Note: the PDK is modified. The flow below ran on ASAP7 with modified .lib files, in which the cells' delays, pin capacitances and power were randomly rescaled. The results are therefore not those of the original ASAP7. The other PDK files (.lef, .gds, wire RC) are unchanged.

File: config.mk
export PLATFORM = asap7
export DESIGN_NAME = interrupt_ack_sequencer_8259a
export DESIGN_NICKNAME = d
export VERILOG_FILES = /design/src/rtl/pic8259a_pkg.sv /design/src/rtl/priority_resolver_8259a.sv /design/src/rtl/interrupt_ack_sequencer_8259a.sv
export SDC_FILE = /design/constraint.sdc
export NUM_CORES = 1
export LEC_CHECK = 0
export BC_NLDM_LIB_FILES = /design/modified/asap7sc7p5t_AO_RVT_FF_nldm_211120.lib /design/modified/asap7sc7p5t_INVBUF_RVT_FF_nldm_220122.lib /design/modified/asap7sc7p5t_OA_RVT_FF_nldm_211120.lib /design/modified/asap7sc7p5t_SIMPLE_RVT_FF_nldm_211120.lib /design/modified/asap7sc7p5t_SEQ_RVT_FF_nldm_220123.lib
export BUFFER_PORTS_ARGS = -buffer_cell BUFx2_ASAP7_75t_R
export CAP_MARGIN = 25
export CORE_ASPECT_RATIO = 1.1
export CORE_MARGIN = 1.2
export CORE_UTILIZATION = 30
export CORNER = BC
export CTS_CLUSTER_SIZE = 30
export DETAILED_ROUTE_END_ITERATION = 8
export HOLD_SLACK_MARGIN = 15.0
export SETUP_SLACK_MARGIN = 2.0
export SYNTH_ARGS = -nofsm -noshare
export SYNTH_HDL_FRONTEND = slang
export SYNTH_SLANG_ARGS = --single-unit
File: constraint.sdc
# times in ps, capacitances in fF
create_clock -name clock -period 351 [get_ports clock]
set_input_delay 105.3 -clock clock [delete_from_list [all_inputs] [get_ports clock]]
set_output_delay 105.3 -clock clock [all_outputs]
set_load 0.5 [all_outputs]
File: src/rtl/pic8259a_pkg.sv
// Shared types, constants and rotate helpers for the 8259A interrupt acknowledge core.
package pic8259a_pkg;

  localparam int IRQ_COUNT   = 8;
  localparam int INDEX_WIDTH = 3;

  typedef enum logic [1:0] {
    ST_IDLE  = 2'd0,
    ST_ACK1  = 2'd1,
    ST_WAIT2 = 2'd2,
    ST_ACK2  = 2'd3
  } state_t;

  localparam logic EOI_NON_SPECIFIC = 1'b0;
  localparam logic EOI_SPECIFIC     = 1'b1;

  function automatic logic [7:0] rotate_right(input logic [7:0] value, input logic [2:0] amount);
    logic [15:0] doubled;
    doubled = {value, value} >> amount;
    return doubled[7:0];
  endfunction

  function automatic logic [7:0] rotate_left(input logic [7:0] value, input logic [2:0] amount);
    logic [15:0] doubled;
    doubled = {value, value} << amount;
    return doubled[15:8];
  endfunction

endpackage

File: src/rtl/priority_resolver_8259a.sv
// Rotating priority encoder: the first set bit after i_lowest_priority (wrapping) wins.
module priority_resolver_8259a
  import pic8259a_pkg::*;
(
  input  logic [7:0] i_vector,
  input  logic [2:0] i_lowest_priority,
  output logic [7:0] o_one_hot,
  output logic [2:0] o_index,
  output logic       o_valid
);

  logic [2:0] w_shift;
  logic [7:0] w_rotated;
  logic [2:0] w_rot_index;

  // Rotate so the highest-priority level lands on bit 0, then find the lowest set bit.
  always_comb begin
    w_shift     = i_lowest_priority + 3'd1;
    w_rotated   = rotate_right(i_vector, w_shift);
    w_rot_index = 3'd0;
    for (int i = 7; i >= 0; i--) begin
      if (w_rotated[i]) w_rot_index = 3'(i);
    end
    o_valid   = |i_vector;
    o_index   = w_rot_index + w_shift;
    o_one_hot = o_valid ? (8'b1 << o_index) : 8'b0;
  end

endmodule

File: src/rtl/interrupt_ack_sequencer_8259a.sv
// 8259A control core: priority arbitration against the ISR, INT generation,
// the two-pulse 8086 INTA sequence, ISR ownership, rotation and EOI handling.
module interrupt_ack_sequencer_8259a
  import pic8259a_pkg::*;
(
  input  logic       clock,
  input  logic       reset,
  input  logic [7:0] interrupt_request_register,
  input  logic [7:0] interrupt_mask,
  input  logic       interrupt_acknowledge_n,
  input  logic       auto_eoi_config,
  input  logic       rotate_on_auto_eoi,
  input  logic [4:0] vector_base,
  input  logic       eoi_strobe,
  input  logic       eoi_specific,
  input  logic       eoi_rotate,
  input  logic [2:0] eoi_level,
  output logic       interrupt_to_cpu,
  output logic       freeze,
  output logic [7:0] clear_interrupt_request,
  output logic [7:0] in_service_register,
  output logic [7:0] vector_out,
  output logic       vector_out_enable,
  output state_t     debug_state,
  output logic [2:0] debug_lowest_priority
);

  state_t     r_state, w_state_next;
  logic       r_inta_n_d;
  logic       r_int, w_int_next;
  logic       r_freeze, w_freeze_next;
  logic [7:0] r_clear, w_clear_next;
  logic [7:0] r_isr, w_isr_next;
  logic [7:0] r_vector, w_vector_next;
  logic       r_vec_en, w_vec_en_next;
  logic [2:0] r_level, w_level_next;
  logic       r_spurious, w_spurious_next;
  logic [2:0] r_lowest, w_lowest_next;

  logic [7:0] w_pending;
  logic [7:0] w_req_one_hot, w_isr_one_hot;
  logic [2:0] w_req_index, w_isr_index;
  logic       w_req_valid, w_isr_valid;
  logic [2:0] w_req_rank, w_isr_rank;
  logic       w_request_valid;
  logic       w_inta_fall, w_inta_rise;
  logic [7:0] w_isr_set, w_eoi_clear, w_aeoi_clear;
  logic       w_aeoi_rotate, w_eoi_did_clear;
  logic [2:0] w_eoi_cleared_level;

  assign w_pending = interrupt_request_register & ~interrupt_mask;

  priority_resolver_8259a u_request_resolver (
    .i_vector          (w_pending),
    .i_lowest_priority (r_lowest),
    .o_one_hot         (w_req_one_hot),
    .o_index           (w_req_index),
    .o_valid           (w_req_valid)
  );

  priority_resolver_8259a u_service_resolver (
    .i_vector          (r_isr),
    .i_lowest_priority (r_lowest),
    .o_one_hot         (w_isr_one_hot),
    .o_index           (w_isr_index),
    .o_valid           (w_isr_valid)
  );

  // Rank 0 is the highest priority under the current rotation.
  assign w_req_rank      = w_req_index - r_lowest - 3'd1;
  assign w_isr_rank      = w_isr_index - r_lowest - 3'd1;
  assign w_request_valid = w_req_valid && (!w_isr_valid || (w_req_rank < w_isr_rank));

  assign w_inta_fall = r_inta_n_d & ~interrupt_acknowledge_n;
  assign w_inta_rise = ~r_inta_n_d & interrupt_acknowledge_n;

  always_comb begin
    w_state_next    = r_state;
    w_int_next      = 1'b0;
    w_freeze_next   = r_freeze;
    w_clear_next    = 8'b0;
    w_vector_next   = r_vector;
    w_vec_en_next   = r_vec_en;
    w_level_next    = r_level;
    w_spurious_next = r_spurious;
    w_isr_set       = 8'b0;
    w_aeoi_clear    = 8'b0;
    w_aeoi_rotate   = 1'b0;
    unique case (r_state)
      ST_IDLE: begin
        w_int_next = w_request_valid;
        if (w_inta_fall) begin
          w_state_next  = ST_ACK1;
          w_freeze_next = 1'b1;
          w_int_next    = 1'b0;
          if (w_request_valid) begin
            w_level_next    = w_req_index;
            w_spurious_next = 1'b0;
            w_isr_set       = w_req_one_hot;
            w_clear_next    = w_req_one_hot;
          end else begin
            w_level_next    = 3'd7;
            w_spurious_next = 1'b1;
          end
        end
      end
      ST_ACK1: begin
        if (w_inta_rise) w_state_next = ST_WAIT2;
      end
      ST_WAIT2: begin
        if (w_inta_fall) begin
          w_state_next  = ST_ACK2;
          w_vector_next = {vector_base, r_level};
          w_vec_en_next = 1'b1;
        end
      end
      ST_ACK2: begin
        if (w_inta_rise) begin
          w_state_next  = ST_IDLE;
          w_vec_en_next = 1'b0;
          w_freeze_next = 1'b0;
          if (auto_eoi_config && !r_spurious) begin
            w_aeoi_clear  = 8'b1 << r_level;
            w_aeoi_rotate = rotate_on_auto_eoi;
          end
        end
      end
      default: w_state_next = ST_IDLE;
    endcase
  end

  // EOI commands act in every state; a specific EOI always names a level to rotate to.
  always_comb begin
    w_eoi_clear         = 8'b0;
    w_eoi_did_clear     = 1'b0;
    w_eoi_cleared_level = 3'd0;
    if (eoi_strobe) begin
      if (eoi_specific == EOI_SPECIFIC) begin
        w_eoi_clear         = 8'b1 << eoi_level;
        w_eoi_cleared_level = eoi_level;
        w_eoi_did_clear     = 1'b1;
      end else if (w_isr_valid) begin
        w_eoi_clear         = w_isr_one_hot;
        w_eoi_cleared_level = w_isr_index;
        w_eoi_did_clear     = 1'b1;
      end
    end
    w_isr_next = (r_isr & ~w_eoi_clear & ~w_aeoi_clear) | w_isr_set;
    if (eoi_strobe && eoi_rotate && w_eoi_did_clear) w_lowest_next = w_eoi_cleared_level;
    else if (w_aeoi_rotate)                          w_lowest_next = r_level;
    else                                             w_lowest_next = r_lowest;
  end

  always_ff @(posedge clock) begin
    if (reset) begin
      r_state    <= ST_IDLE;
      r_inta_n_d <= 1'b1;
      r_int      <= 1'b0;
      r_freeze   <= 1'b0;
      r_clear    <= 8'b0;
      r_isr      <= 8'b0;
      r_vector   <= 8'b0;
      r_vec_en   <= 1'b0;
      r_level    <= 3'd0;
      r_spurious <= 1'b0;
      r_lowest   <= 3'd7;
    end else begin
      r_state    <= w_state_next;
      r_inta_n_d <= interrupt_acknowledge_n;
      r_int      <= w_int_next;
      r_freeze   <= w_freeze_next;
      r_clear    <= w_clear_next;
      r_isr      <= w_isr_next;
      r_vector   <= w_vector_next;
      r_vec_en   <= w_vec_en_next;
      r_level    <= w_level_next;
      r_spurious <= w_spurious_next;
      r_lowest   <= w_lowest_next;
    end
  end

  assign interrupt_to_cpu        = r_int;
  assign freeze                  = r_freeze;
  assign clear_interrupt_request = r_clear;
  assign in_service_register     = r_isr;
  assign vector_out              = r_vector;
  assign vector_out_enable       = r_vec_en;
  assign debug_state             = r_state;
  assign debug_lowest_priority   = r_lowest;

endmodule

File: asap7_excerpts/config.mk
# From asap7/config.mk (excerpt)
# The design's config.mk overrides what is set with ?=.
export DONT_USE_CELLS          = *x1p*_ASAP7* *xp*_ASAP7*
export DONT_USE_CELLS          += SDF* ICG*
export IO_PLACER_H             ?= M4
export IO_PLACER_V             ?= M5
export MIN_ROUTING_LAYER       ?= M2
export MIN_CLK_ROUTING_LAYER   ?= M4
export MAX_ROUTING_LAYER       ?= M7
File: asap7_excerpts/tech.lef
# From asap7/lef/asap7_tech_1x_201209.lef (excerpt)
LAYER M1
  TYPE ROUTING ;
  DIRECTION VERTICAL ;
  PITCH 0.036 ;
  WIDTH 0.018 ;
END M1
LAYER M2
  TYPE ROUTING ;
  DIRECTION HORIZONTAL ;
  WIDTH 0.018 ;
  PITCH 0.045 0.036 ;
END M2
LAYER M3
  TYPE ROUTING ;
  DIRECTION VERTICAL ;
  PITCH 0.036 ;
  WIDTH 0.018 ;
END M3
LAYER M4
  TYPE ROUTING ;
  DIRECTION HORIZONTAL ;
  PITCH 0.048 ;
  WIDTH 0.024 ;
END M4
LAYER M5
  TYPE ROUTING ;
  DIRECTION VERTICAL ;
  PITCH 0.048 ;
  WIDTH 0.024 ;
END M5
LAYER M6
  TYPE ROUTING ;
  DIRECTION HORIZONTAL ;
  PITCH 0.064 ;
  WIDTH 0.032 ;
END M6
LAYER M7
  TYPE ROUTING ;
  DIRECTION VERTICAL ;
  PITCH 0.064 ;
  WIDTH 0.032 ;
  TYPE ROUTING ;
  DIRECTION VERTICAL ;
END M7
# From asap7/lef/asap7sc7p5t_28_R_1x_220121a.lef (excerpt)
SITE asap7sc7p5t
  CLASS CORE ;
  SIZE 0.054 BY 0.270 ;
END asap7sc7p5t
File: asap7_excerpts/setRC.tcl
# From asap7/setRC.tcl (excerpt)
# kohm/um and fF/um, for estimates until the routed wires are extracted.
set_layer_rc -layer M2 -resistance 4.62311E-02 -capacitance 1.84542E-01
set_layer_rc -layer M3 -resistance 3.63251E-02 -capacitance 1.53955E-01
set_layer_rc -layer M4 -resistance 2.03083E-02 -capacitance 1.89434E-01
set_layer_rc -layer M5 -resistance 1.93005E-02 -capacitance 1.71593E-01
set_layer_rc -layer M6 -resistance 1.18619E-02 -capacitance 1.76146E-01
set_layer_rc -layer M7 -resistance 1.25311E-02 -capacitance 1.47030E-01
set_wire_rc -signal -resistance 3.23151E-02 -capacitance 1.73323E-01
set_wire_rc -clock -resistance 5.13971E-02 -capacitance 1.44549E-01
File: asap7_excerpts/modified/cells.lib
/* modified .lib: these are not the original PDK's values */
/* An excerpt, not the whole library; the values are the modified ones that the flow read. Cells:
   for some kinds of gate, the type with the most instances after synthesis of the first run. Some
   cells of the worst setup path after synthesis of the first run are included. Some of that path's
   arcs have their delay table, with only the index points near the path's slews and loads. Of an
   arc's conditions, only those that set its delay on the path are kept. Further tables are
   examples, with their first few index points only. Units and nominal conditions, the same in each
   file, are given once. Everything else is left out. */
/* /design/modified/asap7sc7p5t_AO_RVT_FF_nldm_211120.lib (modified) */
library (asap7sc7p5t_AO_RVT_FF_nldm_211120) {
  delay_model : table_lookup;
  capacitive_load_unit (1,ff);
  leakage_power_unit : "1pW";
  time_unit : "1ps";
  voltage_unit : "1V";
  nom_voltage : 0.77;
  lu_table_template (delay_template_7x7_x1) {
    variable_1 : input_net_transition;
    variable_2 : total_output_net_capacitance;
  }
  cell (AO21x1_ASAP7_75t_R) {
    area : 0.08748;
    leakage_power () {
      value : 97.598;
    }
    pin (Y) {
      direction : output;
      function : "(A1 * A2) + (B)";
    }
    pin (A1) {
      direction : input;
      capacitance : 0.79981;
    }
    pin (A2) {
      direction : input;
      capacitance : 0.818083;
    }
    pin (B) {
      direction : input;
      capacitance : 0.818457;
    }
  }
  cell (AOI22x1_ASAP7_75t_R) {
    area : 0.1458;
    pin (Y) {
      direction : output;
      function : "(!A1 * !B1) + (!A1 * !B2) + (!A2 * !B1) + (!A2 * !B2)";
      timing () {
        related_pin : "B2";
        timing_sense : negative_unate;
        timing_type : combinational;
        when : "(!A1 * !A2 * B1)";
        cell_fall (delay_template_7x7_x1) {
          index_1 ("20, 40");
          index_2 ("0.72, 1.44, 2.88");
          values ( \
            "6.7293, 7.83336, 9.83772", \
            "8.4984, 9.95022, 12.5366" \
          );
        }
      }
    }
    pin (A1) {
      direction : input;
      capacitance : 1.54659;
    }
    pin (A2) {
      direction : input;
      capacitance : 1.7221;
    }
    pin (B1) {
      direction : input;
      capacitance : 1.42312;
    }
    pin (B2) {
      direction : input;
      capacitance : 1.61064;
    }
  }
}
/* /design/modified/asap7sc7p5t_INVBUF_RVT_FF_nldm_220122.lib (modified) */
library (asap7sc7p5t_INVBUF_RVT_FF_nldm_211120) {
  lu_table_template (delay_template_7x7_x1) {
    variable_1 : input_net_transition;
    variable_2 : total_output_net_capacitance;
  }
  power_lut_template (power_template_7x7_x1) {
    variable_1 : input_transition_time;
    variable_2 : total_output_net_capacitance;
  }
  cell (BUFx2_ASAP7_75t_R) {
    area : 0.0729;
    leakage_power () {
      value : 98.2858;
    }
    pin (Y) {
      direction : output;
      function : "A";
      timing () {
        related_pin : "A";
        timing_sense : positive_unate;
        timing_type : combinational;
        cell_rise (delay_template_7x7_x1) {
          index_1 ("5, 10");
          index_2 ("1.44, 2.88");
          values ( \
            "11.293, 13.3283", \
            "12.65, 14.6801" \
          );
        }
      }
    }
    pin (A) {
      direction : input;
      capacitance : 0.744384;
    }
  }
  cell (INVx1_ASAP7_75t_R) {
    area : 0.04374;
    leakage_power () {
      value : 42.7272;
    }
    pin (Y) {
      direction : output;
      function : "!A";
      timing () {
        related_pin : "A";
        timing_sense : negative_unate;
        timing_type : combinational;
        cell_fall (delay_template_7x7_x1) {
          index_1 ("5, 10");
          index_2 ("1.44, 2.88");
          values ( \
            "5.2944, 8.07536", \
            "6.58747, 9.43685" \
          );
        }
      }
      internal_power () {
        related_pin : "A";
        rise_power (power_template_7x7_x1) {
          index_1 ("5, 10, 20");
          index_2 ("0.72, 1.44, 2.88");
          values ( \
            "0.0983518, 0.101293, 0.103707", \
            "0.0946959, 0.0964662, 0.0982579", \
            "0.0959729, 0.0966647, 0.0972418" \
          );
        }
      }
    }
    pin (A) {
      direction : input;
      capacitance : 0.827296;
    }
  }
}
/* /design/modified/asap7sc7p5t_OA_RVT_FF_nldm_211120.lib (modified) */
library (asap7sc7p5t_OA_RVT_FF_nldm_211120) {
  lu_table_template (delay_template_7x7_x1) {
    variable_1 : input_net_transition;
    variable_2 : total_output_net_capacitance;
  }
  cell (OA211x2_ASAP7_75t_R) {
    area : 0.11664;
    leakage_power () {
      value : 156.015;
    }
    pin (Y) {
      direction : output;
      function : "(A1 * B * C) + (A2 * B * C)";
      timing () {
        related_pin : "A2";
        timing_sense : positive_unate;
        timing_type : combinational;
        cell_fall (delay_template_7x7_x1) {
          index_1 ("5, 10, 20");
          index_2 ("1.44, 2.88");
          values ( \
            "20.7036, 23.305", \
            "21.9085, 24.4995", \
            "24.7535, 27.3449" \
          );
        }
      }
    }
    pin (A1) {
      direction : input;
      capacitance : 0.562813;
    }
    pin (A2) {
      direction : input;
      capacitance : 0.593236;
    }
    pin (B) {
      direction : input;
      capacitance : 0.454498;
    }
    pin (C) {
      direction : input;
      capacitance : 0.465151;
    }
  }
}
/* /design/modified/asap7sc7p5t_SIMPLE_RVT_FF_nldm_211120.lib (modified) */
library (asap7sc7p5t_SIMPLE_RVT_FF_nldm_250407) {
  lu_table_template (delay_template_7x7) {
    variable_1 : input_net_transition;
    variable_2 : total_output_net_capacitance;
  }
  power_lut_template (power_template_7x7) {
    variable_1 : input_transition_time;
    variable_2 : total_output_net_capacitance;
  }
  cell (AND3x1_ASAP7_75t_R) {
    area : 0.08748;
    cell_leakage_power : 72.865;
    leakage_power () {
      value : 72.865;
    }
    pin (Y) {
      direction : output;
      function : "(A * B * C)";
      timing () {
        related_pin : "B";
        timing_sense : positive_unate;
        timing_type : combinational;
        cell_fall (delay_template_7x7) {
          index_1 ("5, 10");
          index_2 ("1.44, 2.88, 5.76");
          values ( \
            "11.3641, 14.4831, 20.4801", \
            "12.836, 15.9618, 21.9672" \
          );
        }
      }
      internal_power () {
        related_pin : "C";
        rise_power (power_template_7x7) {
          index_1 ("5, 10");
          index_2 ("0.72, 1.44, 2.88");
          values ( \
            "0.235381, 0.241773, 0.249487", \
            "0.228441, 0.234764, 0.242501" \
          );
        }
      }
    }
    pin (A) {
      direction : input;
      capacitance : 0.842785;
    }
    pin (B) {
      direction : input;
      capacitance : 0.790057;
    }
    pin (C) {
      direction : input;
      capacitance : 0.832588;
    }
  }
  cell (FAx1_ASAP7_75t_R) {
    area : 0.20412;
    cell_leakage_power : 206.511;
    leakage_power () {
      value : 206.511;
    }
    pin (CON) {
      direction : output;
      function : "(!A * !B) + (!A * !CI) + (!B * !CI)";
      timing () {
        related_pin : "B";
        timing_sense : negative_unate;
        timing_type : combinational;
        when : "(!A * CI)";
        cell_rise (delay_template_7x7) {
          index_1 ("5, 10, 20, 40");
          index_2 ("0.72, 1.44");
          values ( \
            "8.53626, 10.7264", \
            "9.29944, 11.5182", \
            "10.981, 13.1993", \
            "13.9628, 16.5841" \
          );
        }
      }
    }
    pin (SN) {
      direction : output;
      function : "(A * B * !CI) + (A * !B * CI) + (!A * B * CI) + (!A * !B * !CI)";
    }
    pin (A) {
      direction : input;
      capacitance : 2.57453;
    }
    pin (B) {
      direction : input;
      capacitance : 2.82489;
    }
    pin (CI) {
      direction : input;
      capacitance : 2.08063;
    }
  }
  cell (NAND2x1_ASAP7_75t_R) {
    area : 0.08748;
    cell_leakage_power : 138.743;
    leakage_power () {
      value : 138.743;
    }
    pin (Y) {
      direction : output;
      function : "(!A) + (!B)";
      timing () {
        related_pin : "A";
        timing_sense : negative_unate;
        timing_type : combinational;
        cell_rise (delay_template_7x7) {
          index_1 ("5, 10, 20");
          index_2 ("0.72, 1.44, 2.88");
          values ( \
            "4.26522, 5.36646, 7.50712", \
            "5.16669, 6.27451, 8.42974", \
            "6.76187, 8.08, 10.3202" \
          );
        }
      }
    }
    pin (A) {
      direction : input;
      capacitance : 1.20846;
    }
    pin (B) {
      direction : input;
      capacitance : 1.21022;
    }
  }
  cell (NOR2x1_ASAP7_75t_R) {
    area : 0.08748;
    cell_leakage_power : 94.4982;
    leakage_power () {
      value : 94.4982;
    }
    pin (Y) {
      direction : output;
      function : "(!A * !B)";
      timing () {
        related_pin : "A";
        timing_sense : negative_unate;
        timing_type : combinational;
        cell_rise (delay_template_7x7) {
          index_1 ("5, 10");
          index_2 ("0.72, 1.44");
          values ( \
            "5.14832, 6.5817", \
            "6.07307, 7.5522" \
          );
        }
      }
    }
    pin (A) {
      direction : input;
      capacitance : 1.1657;
    }
    pin (B) {
      direction : input;
      capacitance : 1.18148;
    }
  }
  cell (OR3x1_ASAP7_75t_R) {
    area : 0.08748;
    cell_leakage_power : 74.9909;
    leakage_power () {
      value : 74.9909;
    }
    pin (Y) {
      direction : output;
      function : "(A) + (B) + (C)";
      timing () {
        related_pin : "A";
        timing_sense : positive_unate;
        timing_type : combinational;
        cell_rise (delay_template_7x7) {
          index_1 ("5, 10, 20");
          index_2 ("0.72, 1.44, 2.88");
          values ( \
            "6.59045, 7.96363, 10.5374", \
            "7.51885, 8.89376, 11.4725", \
            "8.78698, 10.1817, 12.7957" \
          );
        }
      }
    }
    pin (A) {
      direction : input;
      capacitance : 0.869414;
    }
    pin (B) {
      direction : input;
      capacitance : 0.815539;
    }
    pin (C) {
      direction : input;
      capacitance : 0.859536;
    }
  }
  cell (XNOR2x2_ASAP7_75t_R) {
    area : 0.16038;
    cell_leakage_power : 199.131;
    leakage_power () {
      value : 199.131;
    }
    pin (Y) {
      direction : output;
      function : "(A * B) + (!A * !B)";
      timing () {
        related_pin : "A";
        timing_sense : negative_unate;
        timing_type : combinational;
        when : "!B";
        cell_fall (delay_template_7x7) {
          index_1 ("10, 20");
          index_2 ("1.44, 2.88");
          values ( \
            "18.3503, 20.1798", \
            "20.0457, 21.8671" \
          );
        }
      }
    }
    pin (A) {
      direction : input;
      capacitance : 1.19046;
    }
    pin (B) {
      direction : input;
      capacitance : 1.11577;
    }
  }
}
/* /design/modified/asap7sc7p5t_SEQ_RVT_FF_nldm_220123.lib (modified) */
library (asap7sc7p5t_SEQ_RVT_FF_nldm_220123) {
  lu_table_template (delay_template_7x7) {
    variable_1 : input_net_transition;
    variable_2 : total_output_net_capacitance;
  }
  power_lut_template (passive_power_template_7x1) {
    variable_1 : input_transition_time;
  }
  cell (DFFHQNx1_ASAP7_75t_R) {
    area : 0.2916;
    leakage_power () {
      value : 227.554;
    }
    pin (QN) {
      direction : output;
      function : "IQN";
      timing () {
        related_pin : "CLK";
        timing_sense : non_unate;
        timing_type : rising_edge;
        cell_rise (delay_template_7x7) {
          index_1 ("5, 10");
          index_2 ("0.72, 1.44, 2.88");
          values ( \
            "25.9913, 28.5564, 32.7503", \
            "27.2024, 29.7369, 33.9356" \
          );
        }
      }
    }
    pin (CLK) {
      direction : input;
      capacitance : 0.652512;
      internal_power () {
        when : "(!D * !QN)";
        fall_power (passive_power_template_7x1) {
          index_1 ("5, 10");
          values ( \
            "0.59125, 0.586477" \
          );
        }
      }
    }
    pin (D) {
      direction : input;
      capacitance : 0.776687;
    }
    ff (IQN,IQNN) {
      clocked_on : "CLK";
      next_state : "!D";
    }
  }
}
The following results are with the modified .lib, not the original.
== Word-level counts from Yosys, hierarchy flattened ==
Cells that the tools add are included.
Operators by class
  add/sub/neg operators: 7
  order comparisons: 1
  eq/ne operators: 7
  shift operators: 6
  multiplexer cells: 48
  bitwise gates (word level): 12
  reduce and logical (&&, ||, !) cells: 19
Operators with widths (count)
  2-to-1 mux 8 bit: 10
  2-to-1 mux 3 bit: 22
  left shift 1 x 3 -> 8 bit, first input constant: 4
  >> shifter 16 x 3 -> 8 bit: 2
  bitwise AND 8 bit: 3
  inverter 8 bit: 3
  OR reduction 8 bit: 2
  2-to-1 mux 1 bit: 9
  2-to-1 mux 2 bit: 4
  != test 2 bit, second input constant: 4
  bitwise OR 8 bit: 1
  one-hot mux 2 bit (4 select lines): 1
  adder 3 bit: 2
  AND reduction 3 bit: 2
  nonzero test 2 bit: 3
  subtractor 3 x 1 -> 3 bit, second input constant: 2
  subtractor 3 bit: 2
  equality test 2 bit, second input constant: 2
  logical AND 1 bit: 4
  one-hot mux 1 bit (2 select lines): 2
  AND reduction 2 bit: 2
  AND reduction 4 bit: 1
  adder 3 x 1 -> 3 bit, second input constant: 1
  < comparator 3 bit: 1
  other kinds (7): 11
Storage, ports and cells
  flip-flop bits (word level): 37
  bits of input ports: 32
  logic and storage cells: 111

== Longest topological paths before layout ==
Gate-level depths: netlist of the first run.
  depth after elaboration: 21
  gate-level depth with buffers: 15

== Cells and area by module ==
From an unflattened synthesis of the first run, not the netlist that was laid out.
Unflattened totals
  cell total of the unflattened synthesis: 427
  area, all modules: 50.928 µm²
Modules (own cells, without submodules)
  interrupt_ack_sequencer_8259a: times used 1, cells an instance 249, area an instance 29.874 µm², seq. area each 10.789 µm²
  priority_resolver_8259a: times used 2, cells an instance 89, area an instance 10.527 µm², seq. area each 0.000 µm²

== Worst setup path before layout of the first run ==
OpenSTA, ideal clock, no wires.
  path type: input port to flip-flop
  start point: input port interrupt_mask[1]
  end point: register r_clear[1], in the netlist clear_interrupt_request[1]
  arrival: 313.6 ps
  required time: 339.5 ps
  slack: 26.0 ps
  stages: 12
  cell sequence: INVx1 -> AND3x1 -> OA33x2 -> AND2x2 -> AOI211x1 -> AOI22x1 -> OA211x2 -> FAx1 -> XNOR2x2 -> XOR2x2 -> AND5x1 -> AND2x4
Between the ends
  cells in the longest elaborated chain, start to end: 20
Ends and longest elaborated chain
  start, declared: line interrupt_ack_sequencer_8259a.sv:9  | input logic [7:0] interrupt_mask,
  inverter 8 bit (*): line interrupt_ack_sequencer_8259a.sv:51  | assign w_pending = interrupt_request_register & ~interrupt_mask;
  bitwise AND 8 bit (*): line interrupt_ack_sequencer_8259a.sv:51
  >> shifter 16 x 3 -> 8 bit: line pic8259a_pkg.sv:19  | doubled = {value, value} >> amount;
  2-to-1 mux 3 bit (8 in series): line priority_resolver_8259a.sv:22  | if (w_rotated[i]) w_rot_index = 3'(i);
  adder 3 bit: line priority_resolver_8259a.sv:25  | o_index = w_rot_index + w_shift;
  subtractor 3 bit: line interrupt_ack_sequencer_8259a.sv:70  | assign w_req_rank = w_req_index - r_lowest - 3'd1;
  subtractor 3 x 1 -> 3 bit: line interrupt_ack_sequencer_8259a.sv:70
  < comparator 3 bit: line interrupt_ack_sequencer_8259a.sv:72  | assign w_request_valid = w_req_valid && (!w_isr_valid || (w_req_rank < w_isr_rank));
  logical OR 1 bit: line interrupt_ack_sequencer_8259a.sv:72
  logical AND 1 bit: line interrupt_ack_sequencer_8259a.sv:72
  2-to-1 mux 8 bit (*): line interrupt_ack_sequencer_8259a.sv:96  | if (w_request_valid) begin
  2-to-1 mux 8 bit (*): line interrupt_ack_sequencer_8259a.sv:92  | if (w_inta_fall) begin
  2-to-1 mux 8 bit (*)
  end signal, assigned: line interrupt_ack_sequencer_8259a.sv:172  | r_clear <= w_clear_next;
  end, declared: line interrupt_ack_sequencer_8259a.sv:32  | logic [7:0] r_clear, w_clear_next;
Mark *: on every way between the ends. The rest lies on a longest branch, timed or not.
A chain may end at the register's enable or synchronous reset.

== Worst setup path after layout of the first run ==
  start point: register r_lowest[0], in the netlist debug_lowest_priority[0]
  end point: register r_clear[1], in the netlist clear_interrupt_request[1]
Between the ends
  cells in the longest elaborated chain, start to end: 19
Ends and longest elaborated chain
  start, declared: line interrupt_ack_sequencer_8259a.sv:38  | logic [2:0] r_lowest, w_lowest_next;
  start signal, assigned: line interrupt_ack_sequencer_8259a.sv:178  | r_lowest <= w_lowest_next;
  adder 3 x 1 -> 3 bit: line priority_resolver_8259a.sv:18  | w_shift = i_lowest_priority + 3'd1;
  >> shifter 16 x 3 -> 8 bit: line pic8259a_pkg.sv:19
  2-to-1 mux 3 bit (8 in series): line priority_resolver_8259a.sv:22
  adder 3 bit: line priority_resolver_8259a.sv:25
  subtractor 3 bit (on tied branches): line interrupt_ack_sequencer_8259a.sv:70, interrupt_ack_sequencer_8259a.sv:71
  subtractor 3 x 1 -> 3 bit (on tied branches): line interrupt_ack_sequencer_8259a.sv:70, interrupt_ack_sequencer_8259a.sv:71
  < comparator 3 bit: line interrupt_ack_sequencer_8259a.sv:72
  logical OR 1 bit: line interrupt_ack_sequencer_8259a.sv:72
  logical AND 1 bit: line interrupt_ack_sequencer_8259a.sv:72
  2-to-1 mux 8 bit (*): line interrupt_ack_sequencer_8259a.sv:96
  2-to-1 mux 8 bit (*): line interrupt_ack_sequencer_8259a.sv:92
  2-to-1 mux 8 bit (*)
Marks and branches as above.

== Use of the excerpt's cells after synthesis of the first run ==
Instances and area
  INVx1: count 58, area 2.537 µm²
  DFFHQNx1: count 37, area 10.789 µm²
  AND3x1: count 31, area 2.712 µm²
  OR3x1: count 28, area 2.449 µm²
  AO21x1: count 22, area 1.925 µm²
  NOR2x1: count 20, area 1.750 µm²
  OA211x2: count 18, area 2.100 µm²
  NAND2x1: count 18, area 1.575 µm²
  BUFx2: count 16, area 1.166 µm²
  XNOR2x2: count 7, area 1.123 µm²
  FAx1: count 2, area 0.408 µm²
  AOI22x1: count 2, area 0.292 µm²
  other types (33): count 180, area 24.276 µm²
  all cells: count 439, area 53.100 µm²

== Cell delays on the worst setup path before layout of the first run ==
OpenSTA, ideal clock, no wires.
Start of the path
  path type: input port to flip-flop
  arrival at the input port: 105.3 ps
Arc by arc
  INVx1: timing arc A to Y, edge in and out rise to fall, input slew 0.0 ps, output load 2.11 fF, cell delay 5.3 ps, arrival at the output 110.6 ps
  AND3x1: timing arc B to Y, edge in and out fall to fall, input slew 9.1 ps, output load 2.96 fF, cell delay 15.9 ps, arrival at the output 126.4 ps
  OA33x2: timing arc A2 to Y, edge in and out fall to fall, input slew 14.9 ps, output load 1.89 fF, cell delay 29.9 ps, arrival at the output 156.4 ps
  AND2x2: timing arc A to Y, edge in and out fall to fall, input slew 12.3 ps, output load 1.29 fF, cell delay 15.2 ps, arrival at the output 171.5 ps
  AOI211x1: timing arc A2 to Y, edge in and out fall to rise, input slew 6.2 ps, output load 4.47 fF, cell delay 14.4 ps, arrival at the output 185.9 ps
  AOI22x1: timing arc B2 to Y, edge in and out rise to fall, input slew 26.9 ps, output load 0.59 fF, cell delay 7.1 ps, arrival at the output 193.1 ps
  OA211x2: timing arc A2 to Y, edge in and out fall to fall, input slew 8.9 ps, output load 2.82 fF, cell delay 24.1 ps, arrival at the output 217.2 ps
  FAx1: timing arc B to CON, edge in and out fall to rise, input slew 13.8 ps, output load 1.18 fF, cell delay 11.4 ps, arrival at the output 228.6 ps
  XNOR2x2: timing arc A to Y, edge in and out rise to fall, input slew 17.0 ps, output load 2.19 fF, cell delay 20.5 ps, arrival at the output 249.1 ps
  XOR2x2: timing arc B to Y, edge in and out fall to rise, input slew 7.4 ps, output load 3.69 fF, cell delay 20.2 ps, arrival at the output 269.3 ps
  AND5x1: timing arc D to Y, edge in and out rise to rise, input slew 11.0 ps, output load 2.19 fF, cell delay 30.2 ps, arrival at the output 299.5 ps
  AND2x4: timing arc B to Y, edge in and out rise to rise, input slew 18.5 ps, output load 0.78 fF, cell delay 14.1 ps, arrival at the output 313.6 ps
End of the path
  arrival: 313.6 ps
  required time: 339.5 ps
  slack: 26.0 ps

The following results are with the modified .lib, not the original.
==> results of run 1 <==
==> final cells by class <==
| cell class | instances | area (µm²) | area share |
|---|---|---|---|
| multi-input cells | 315 | 37.3 | 0.618 |
| flip-flops and latches | 37 | 10.8 | 0.179 |
| repair buffers | 71 | 5.35 | 0.0886 |
| well taps | 102 | 2.97 | 0.0492 |
| inverters | 60 | 2.68 | 0.0444 |
| clock buffers | 8 | 1.30 | 0.0215 |
==> cells in the final DEF, fill, tap and decap left out, types with 8 or more instances in the layout <==
master    instances
OA33x2            8
AND3x1           31
OR3x1            28
AO21x1           22
AO211x2          16
OA211x2          18
NAND2x1          18
NOR2x1           20
AND5x1           10
BUFx2            63
OR4x1            13
AND2x2           18
AND4x1           16
AOI211x1         12
DFFHQNx1         37
AO22x1            9
OA21x2           10
INVx1            58
==> cell families (layout without fill, tap and decap cells) <==
family | count (synthesis) | count (layout) | synth area share
flip-flops | 37 | 37 | 0.203
XOR/XNOR | 10 | 10 | 0.0305
AND/OR/NAND/NOR | 175 | 175 | 0.322
adder cells (fa/ha/maj) | 3 | 3 | 0.0102
buffers and inverters | 87 | 139 | 0.0939
AO/OA/AOI/OAI | 127 | 127 | 0.340
==> final timing paths <==
path	startpoint	end	slack [ps]	depth (start not counted)
setup reg to reg	debug_lowest_priority[0]$_SDFFE_PP1P_	clear_interrupt_request[1]$_SDFF_PP0_	26	13
hold reg to reg	r_spurious$_SDFFE_PP0P_	r_spurious$_SDFFE_PP0P_	31	1
setup / recovery	debug_lowest_priority[0]$_SDFFE_PP1P_	clear_interrupt_request[1]$_SDFF_PP0_	26	13
hold / removal	r_spurious$_SDFFE_PP0P_	r_spurious$_SDFFE_PP0P_	31	1
==> cell usage after synthesis (4+ instances only) <==
master / instances / area [µm²]
DFFHQNx1: 37 / 10.8
AOI221x1: 4 / 0.816
AO21x1: 22 / 1.92
NOR3x1: 4 / 0.642
OA33x2: 8 / 1.17
AND5x1: 10 / 1.17
AND3x1: 31 / 2.71
AND4x1: 16 / 1.63
OA211x2: 18 / 2.10
BUFx2: 16 / 1.17
OAI21x1: 7 / 0.816
AO22x1: 9 / 1.18
AOI211x1: 12 / 2.10
OR2x2: 7 / 0.612
OA21x2: 10 / 1.02
AOI21x1: 6 / 0.700
NAND2x1: 18 / 1.57
AND2x2: 18 / 1.57
NOR2x1: 20 / 1.75
OR4x1: 13 / 1.33
AO211x2: 16 / 3.73
XNOR2x2: 7 / 1.12
OR3x1: 28 / 2.45
BUFx3: 8 / 0.700
INVx1: 58 / 2.54
==> registers in the layout, indices dropped and copies added (netlist names) <==
name,flops
clear_interrupt_request,8
in_service_register,8
vector_out,8
debug_lowest_priority,3
r_level,3
debug_state,2
freeze,1
interrupt_to_cpu,1
r_inta_n_d,1
r_spurious,1
vector_out_enable,1
==> metal layers <==
layer  share of wire  wire [µm]
M7                 0          0
M6                 0          0
M5             0.022         28
M4             0.081        102
M3              0.51        636
M2              0.39        490
==> critical path: cells and delay by family, from the launching register on <==
kind,cells,cell delay (ps)
DFF,1,41
adders and majority gates,1,11
and+or+nand+nor,5,125
xor gates and xnor gates,2,42
AOI/OAI and AO/OA,3,56
buffers and inverters,2,32
==> metrics by stage <==
stage	utilization	hold slack, ps
2_1_floorplan	-	29.8
3_3_place_gp	0.340	31.1
4_1_cts	0.347	31.3
3_5_place_dp	0.340	31.0
5_1_grt	0.347	32.8
6_report	0.347	31.2
==> impl_metrics.ini, run 1 <==
[routing]
drt_first_pass_iters = 4
drt_iter0_markers = 113
avgRoutedWirePerCell_um = 2.12
num_vias = 4368
ant_nets = 0
wirelength_um = 1260
drc = 0
viasPerCell = 7.37

[clock_network]
postCtsSetupBuffers = 0
cts_tree = built
path_clk_slew_ps = 19
cts_sinks = 37
cts_buffer_depth = 2
htreeDepth = 2
ctsHoldBuffers = 0
cts-resized-gates = 0
numCtsBuffers = 5
cts_root_buf = BUFx4
clk_latency_ps = 39

[timing]
setup_viol = 0
setup_tns_ps = 0
fmax_mhz = 3080
setup_slack_ps = 26.5
finalHoldViolations = 0
finalMaxSlewViolations = 0
relSlewSlack = 0.756
finalCritPeriodShare = 0.925
rsz0062_at_grt = false
finalClockSkew_ps = 2.74
worst_pin_slew_ps = 78.2
finalCriticalPeriod_ps = 325

[placement]
dp_cells = 585
placed_area_um2 = 59.1
routabilityCongestion = 0.569
place.port_buffers = 63
dp_slack_ps = 9.20
place_hpwl_um = 1010

[logic_synthesis]
syn_avg_cell_area_um2 = 0.121
ys_ff_latch = 37
ys_seq_area_frac = 0.203
yosysWarningCount = 1
netlist_instances = 439
ys.flop_type = DFFHQNx1
synthArstFlopShare = 0
syn_area_um2 = 53.1
synth_nets = 473
synthDistinctLibCells = 45

[worst_setup_path]
crit_top_cell = OA21x2
worstPathCellList = BUFx6f, OR3x1, AND2x2, OA21x2, OA21x2, OR4x1, OAI21x1, INVx2, FAx1, XNOR2x2, XOR2x2, AND5x1, AND2x4
cp.required_ps = 383
endpoint_kind = register
cp-start-kind = register
crit_arrival_ps = 357
crit_path_top_delay_cell = DFFHQNx1
crit_fanout = 23
path_class = register to register
max_stage_delay_ps = 41

[global_route]
first_global_vias = 4046
use_m2 = 0.137
top_usage_layer = M2
m3_usage = 0.131
grt_start_max_net_pins = 32
grt_overflow = 0
use_m4 = 0.0145
grt_pass1_wl_um = 1990
grt_use_total = 0.0609

[final_layout]
drive_gt1_frac = 0.373
fin_nets = 524
area_growth_pct = 13.8
final_cells = 593
n_fill_cell = 859
diodes = 0
stdcell_area_um2 = 60.4

[die]
fp.dieH_um = 16.4
coreArea_um2 = 174
die-area_um2 = 247
rows = 51
pin_count = 64
initial_core_util = 0.305
die_w_um = 15.1

[flow_run]
cap_violations = 0

[hold_path]
hold_path_class = register to register

[run_status]
status = finished, final reports clean
Power of run 1 is left out: the tool's default activity adds up to more than one toggle a clock period on the data nets, which glitch-free logic cannot reach.
==> run 2, diff against run 1 <==
--- a/config.mk
+++ b/config.mk
@@ -15,7 +15,9 @@
 export CTS_CLUSTER_SIZE = 30
 export DETAILED_ROUTE_END_ITERATION = 8
 export HOLD_SLACK_MARGIN = 15.0
-export SETUP_SLACK_MARGIN = 2.0
+export SETUP_SLACK_MARGIN = 10.0
 export SYNTH_ARGS = -nofsm -noshare
 export SYNTH_HDL_FRONTEND = slang
+export SYNTH_HIERARCHICAL = 1
+export SYNTH_MINIMUM_KEEP_SIZE = 0
 export SYNTH_SLANG_ARGS = --single-unit
The following results are with the modified .lib, not the original.
==> impl_metrics.ini, run 2 <==
[clock_network]
numCtsBuffers = 5
cts_root_buf = BUFx4
ctsHoldBuffers = 0
path_clk_slew_ps = 16
cts_buffer_depth = 2
cts_tree = built
clk_latency_ps = 38
cts_sinks = 37
htreeDepth = 2

[timing]
finalCritPeriodShare = 1.01
relSlewSlack = 0.790
finalCriticalPeriod_ps = 353
finalMaxSlewViolations = 0
setup_slack_ps = -2.15
fmax_mhz = 2830
worst_pin_slew_ps = 67.2
setup_tns_ps = -5.75
setup_viol = 4
rsz0062_at_grt = true
finalHoldViolations = 0
finalClockSkew_ps = 2.53

[power_and_ir_drop]
power.switching_uw = 939
clock_power_share = 0.060
leakagePower_uw = 0.0555
pwr-share-seq = 0.108
switching_share = 0.544
powerDensity_nw_per_um2 = 27500
vdd_drop_max_uv = 7170
p_total_uw = 1730
p_comb_frac = 0.832
p_int_uw = 787

[routing]
wl_m2_um = 409
avgRoutedWirePerCell_um = 1.92
drc = 0
dr.max_layer_used = M5
drt_iter0_markers = 114
drt_first_pass_iters = 4
num_vias = 4313
wl_m4_um = 71
viasPerCell = 6.86
ant_nets = 0
wirelength_um = 1210
wl_m3_um = 670

[logic_synthesis]
syn_area_um2 = 50.9
netlist_instances = 427
synth.most_common_cell = INVx1
ys_seq_area_frac = 0.212
synthDistinctLibCells = 44
ys_top_cells_by_area = DFFHQNx1, OA211x2, INVx1
ys_ff_latch = 37
synth_top_area_cell = DFFHQNx1
synth_top_area_share = 0.212
yosysWarningCount = 34
synth_nets = 463
synth_commonest_cells = INVx1, DFFHQNx1, OA211x2
synthArstFlopShare = 0
syn_avg_cell_area_um2 = 0.119
ys.flop_type = DFFHQNx1

[final_layout]
stdcell_area_um2 = 62.8
diodes = 0
final_cells = 629
mostFrequentLayoutCells = INVx1, BUFx2, BUFx3, DFFHQNx1, OA211x2
area_growth_pct = 23.3
multi_input_area_um2 = 34.4
post-route-util = 0.376
seqCellArea_um2 = 10.8
n_fill_cell = 848
fin_nets = 564
layout_commonest_cell = INVx1
drive_gt1_frac = 0.503

[flow_run]
cap_violations = 0

[die]
fp.dieH_um = 16.1
rows = 50
die_w_um = 14.8
die-area_um2 = 238
initial_core_util = 0.305
pin_count = 64
coreArea_um2 = 167

[worst_setup_path]
crit_path_top_delay_cell = OA211x2
cp-start-kind = primary input
crit_arrival_ps = 388
endpoint_kind = register
crit_fanout = 8
worstPathCellList = BUFx12f, INVx3, AND2x4, OR2x2, OA211x2, OR5x1, AO222x2, AO32x1, NOR2x1, FAx1, INVx1, INVx2, FAx1, XOR2x2, OAI21x1, AO21x2, OA211x2, AND2x2
path_buf_inv = 4
path_class = primary input to register
path_delay_family = compound AO/OA/AOI/OAI gates
max_stage_delay_ps = 31
cp.required_ps = 386

[placement]
place_hpwl_um = 986
place.port_buffers = 63
placed_area_um2 = 61.0
routabilityCongestion = 0.611
dp_cells = 619

[run_status]
status = finished with violations
violations = negative setup slack

[global_route]
grt_use_total = 0.0600
grt_start_max_net_pins = 17
grt_overflow = 0
first_global_vias = 4197
grt_pass1_wl_um = 1920

[hold_path]
hold_path_class = register to register
==> run 2: worst min-delay path, delay by kind of cell (launching register included) <==
family | cells | cell delay (ps)
flip-flops | 1 | 31
AO/OA/AOI/OAI | 2 | 13
==> run 2: cell type report <==
type	instances	share of cell area
multi-input combinational	289	0.548
sequential	37	0.172
timing repair buffer	115	0.158
inverter	80	0.0627
tap	100	0.0464
clock buffer	7	0.0121
clock inverter	1	0.00116
==> run 2: cells by family after synthesis <==
kind of cell	Yosys count	share of synthesized area
compound gates	108	0.294
xor+xnor	17	0.0541
fa+ha+maj	7	0.0238
buf+inv	102	0.120
flops	37	0.212
simple gates	156	0.297
==> run 2: power by group through the flow <==
stage | clock, µW | combinational, µW | sequential [µW]
final | 104 | 1440 | 187
after global routing | 109 | 1490 | 188
after CTS | 105 | 1430 | 187
after detailed placement | 0 | 1400 | 192
after global placement | 0 | 1390 | 191
after floorplan | 0 | 1110 | 189
==> run 2: routing by layer <==
layer / vias to the layer above / track usage
M6: 0 / 0
M1: 1723 / -
M2: 2276 / 0.114
M3: 257 / 0.144
M5: 0 / 0.0217
M4: 57 / 0.00763
M7: - / 0
==> run 2: path summary, 6_finish.rpt <==
| check | start | to | slack (ps) | depth (start not counted) |
|---|---|---|---|---|
| max | interrupt_mask[6] | clear_interrupt_request[7]$_SDFF_PP0_ | -2 | 18 |
| min | in_service_register[7]$_SDFF_PP0_ | in_service_register[7]$_SDFF_PP0_ | 34 | 2 |
| max reg2reg | debug_lowest_priority[1]$_SDFFE_PP1P_ | clear_interrupt_request[7]$_SDFF_PP0_ | 17 | 19 |
| min reg2reg | in_service_register[7]$_SDFF_PP0_ | in_service_register[7]$_SDFF_PP0_ | 34 | 2 |
==> run 2: what timing repair did <==
item | in CTS | in global routing
gates cloned | 1 | 0
pin swaps | 26 | 15
endpoints found under the setup margin | 21 | 21
gates resized for setup | 13 | 8
setup buffers | 1 | 0
==> run 2: stage by stage <==
step | hold WS [ps] | setup slack, ps
after floorplan | 32.2 | -52.0
after global placement | 33.8 | -53.4
after detailed placement | 33.5 | -59.1
after CTS | 33.7 | -0.320
after global routing | 35.0 | -8.71
final | 33.7 | -2.15
No activity file was read; power rests on OpenSTA's default activity.
==> run 3, diff against run 2 <==
--- a/config.mk
+++ b/config.mk
@@ -5,6 +5,7 @@
 export SDC_FILE = /design/constraint.sdc
 export NUM_CORES = 1
 export LEC_CHECK = 0
+export ABC_AREA = 1
 export BC_NLDM_LIB_FILES = /design/modified/asap7sc7p5t_AO_RVT_FF_nldm_211120.lib /design/modified/asap7sc7p5t_INVBUF_RVT_FF_nldm_220122.lib /design/modified/asap7sc7p5t_OA_RVT_FF_nldm_211120.lib /design/modified/asap7sc7p5t_SIMPLE_RVT_FF_nldm_211120.lib /design/modified/asap7sc7p5t_SEQ_RVT_FF_nldm_220123.lib
 export BUFFER_PORTS_ARGS = -buffer_cell BUFx2_ASAP7_75t_R
 export CAP_MARGIN = 25
The following results are with the modified .lib, not the original.
==> impl_metrics.ini, run 3 <==
[timing]
worst_pin_slew_ps = 94.2
relSlewSlack = 0.706
finalMaxSlewViolations = 0
whs_ps = 32.6
setup_slack_ps = 18.8
rsz0062_at_grt = false
finalHoldViolations = 0
finalCritPeriodShare = 0.946
fmax_mhz = 3010
setup_viol = 0
finalCriticalPeriod_ps = 332
finalClockSkew_ps = 2.93

[final_layout]
n_fill_cell = 1030
mostFrequentLayoutCells = NAND2x1, INVx1, BUFx2, BUFx3, DFFHQNx1
layout_commonest_cell = NAND2x1
area_growth_pct = 19.3
fin_nets = 683
drive_gt1_frac = 0.350
diodes = 0
multi_input_area_um2 = 42.7
post-route-util = 0.366
seqCellArea_um2 = 10.8
stdcell_area_um2 = 71.4

[die]
coreArea_um2 = 195
fp.dieH_um = 17.2
pin_count = 64
die-area_um2 = 273
initial_core_util = 0.306
rows = 54
die_w_um = 15.9

[placement]
routabilityCongestion = 0.527
placed_area_um2 = 69.8
place_hpwl_um = 980
place.port_buffers = 63
dp_slack_ps = -28.7

[worst_setup_path]
path_class = primary input to register
crit_fanout = 4
r2r_slack_ps = 26
crit_arrival_ps = 369
cp.required_ps = 388
startpoint = interrupt_request_register[4]
ff2ff_path_depth = 25
endpoint_kind = register
endpoint = r_level[1]$_SDFFE_PP0P_
reg2reg_to = r_level[0]$_SDFFE_PP0P_
cp-start-kind = primary input
rr_startpoint = debug_lowest_priority[1]$_SDFFE_PP1P_

[routing]
wirelength_um = 1160
viasPerCell = 5.73
drt_iter0_markers = 50
drt_first_pass_iters = 4
drc = 0
avgRoutedWirePerCell_um = 1.53
num_vias = 4334
ant_nets = 0

[clock_network]
clk_latency_ps = 39
numCtsBuffers = 5
cts_root_buf = BUFx4
cts_buffer_depth = 2
htreeDepth = 2
cts_tree = built
cts_sinks = 37
path_clk_slew_ps = 19

[logic_synthesis]
netlist_instances = 552
synth_simple_gate_area_frac = 0.485
synth.most_common_cell = NAND2x1
yosysWarningCount = 34
ys_seq_area_frac = 0.180
synth_nets = 588
synthDistinctLibCells = 38
ys.flop_type = DFFHQNx1
ys_ff_latch = 37
synth_comb_area_leader = simple AND/OR/NAND/NOR gates
synth_commonest_cells = NAND2x1, INVx1, NOR2x1
yosys.area_share.adder = 0.0136
synthArstFlopShare = 0
ys_top_cells_by_area = NAND2x1, DFFHQNx1, NAND3x1
syn_area_um2 = 59.8
synth_top_area_cell = NAND2x1
syn_avg_cell_area_um2 = 0.108
synth-compound-area-share = 0.150
synth_xor_area_frac = 0.0551
synth_top_area_share = 0.244

[flow_run]
cap_violations = 0

[hold_path]
hold_start = vector_out_enable$_SDFFE_PP0P_
hold_path_class = register to register

[global_route]
grt_start_max_net_pins = 21
grt_use_total = 0.0518
first_global_vias = 4222
grt_pass1_wl_um = 1890
grt_overflow = 0

[run_status]
status = finished, final reports clean
[run 3: critical path: stages]
cell     delay [ps]
BUFx2            16
INVx8             5
NOR2x2            6
OR2x2            11
NAND2x1           7
NAND2x1           6
AO21x1           10
NAND2x1           6
AND2x2           14
INVx1             5
AO21x2           13
NAND2x2           6
INVx2             6
FAx1             23
INVx1            13
INVx2             8
FAx1             32
NAND2x1           7
INVx1             6
NOR2x1            5
AO21x1            9
NAND2x1           7
BUFx3            13
NAND2x1           5
NAND2x1           5
NAND2x1          12
AOI21x1           6
[run 3: kinds of logic (layout without fill, tap and decap cells)]
kind of cell / after synthesis / after routing
flops: 37 / 37
fa+ha+maj: 4 / 4
compound gates: 84 / 85
simple gates: 288 / 288
xor+xnor: 20 / 20
buf+inv: 119 / 214
[run 3: timing repair]
action,CTS,global route
endpoints found under the setup margin,0,20
resized for setup,0,5
hold buffers,0,0
setup buffers,0,5
[run 3: routing by layer]
metal  global-route usage  wire [µm]
M7                      0          0
M5                 0.0137         39
M2                  0.112        457
M3                  0.114        608
M4                0.00917         55
M6                      0          0
[run 3: worst min-delay path by stage]
stage,endpoint,slack (ps),cells past startpoint
4_1_cts,vector_out_enable$_SDFFE_PP0P_,33,2
5_1_grt,vector_out_enable$_SDFFE_PP0P_,34,2
6_report,vector_out_enable$_SDFFE_PP0P_,33,2
3_3_place_gp,vector_out_enable$_SDFFE_PP0P_,32,2
3_5_place_dp,vector_out_enable$_SDFFE_PP0P_,32,2
2_1_floorplan,vector_out_enable$_SDFFE_PP0P_,31,2
[run 3: per-stage QoR]
step	TNS [ps]	instances
after global placement	-478	742
after floorplan	-148	552
after detailed placement	-535	742
after global routing	0	756
final	0	756
after CTS	0	750
[run 3: area by class of cell]
cell class,count,area share
multi-input cells,397,0.598
flip-flops and latches,37,0.151
well taps,108,0.0441
inverters,101,0.0737
clock inverters,2,0.00245
clock buffers,6,0.0116
repair buffers,105,0.119
Power of run 3 is left out for the same reason.
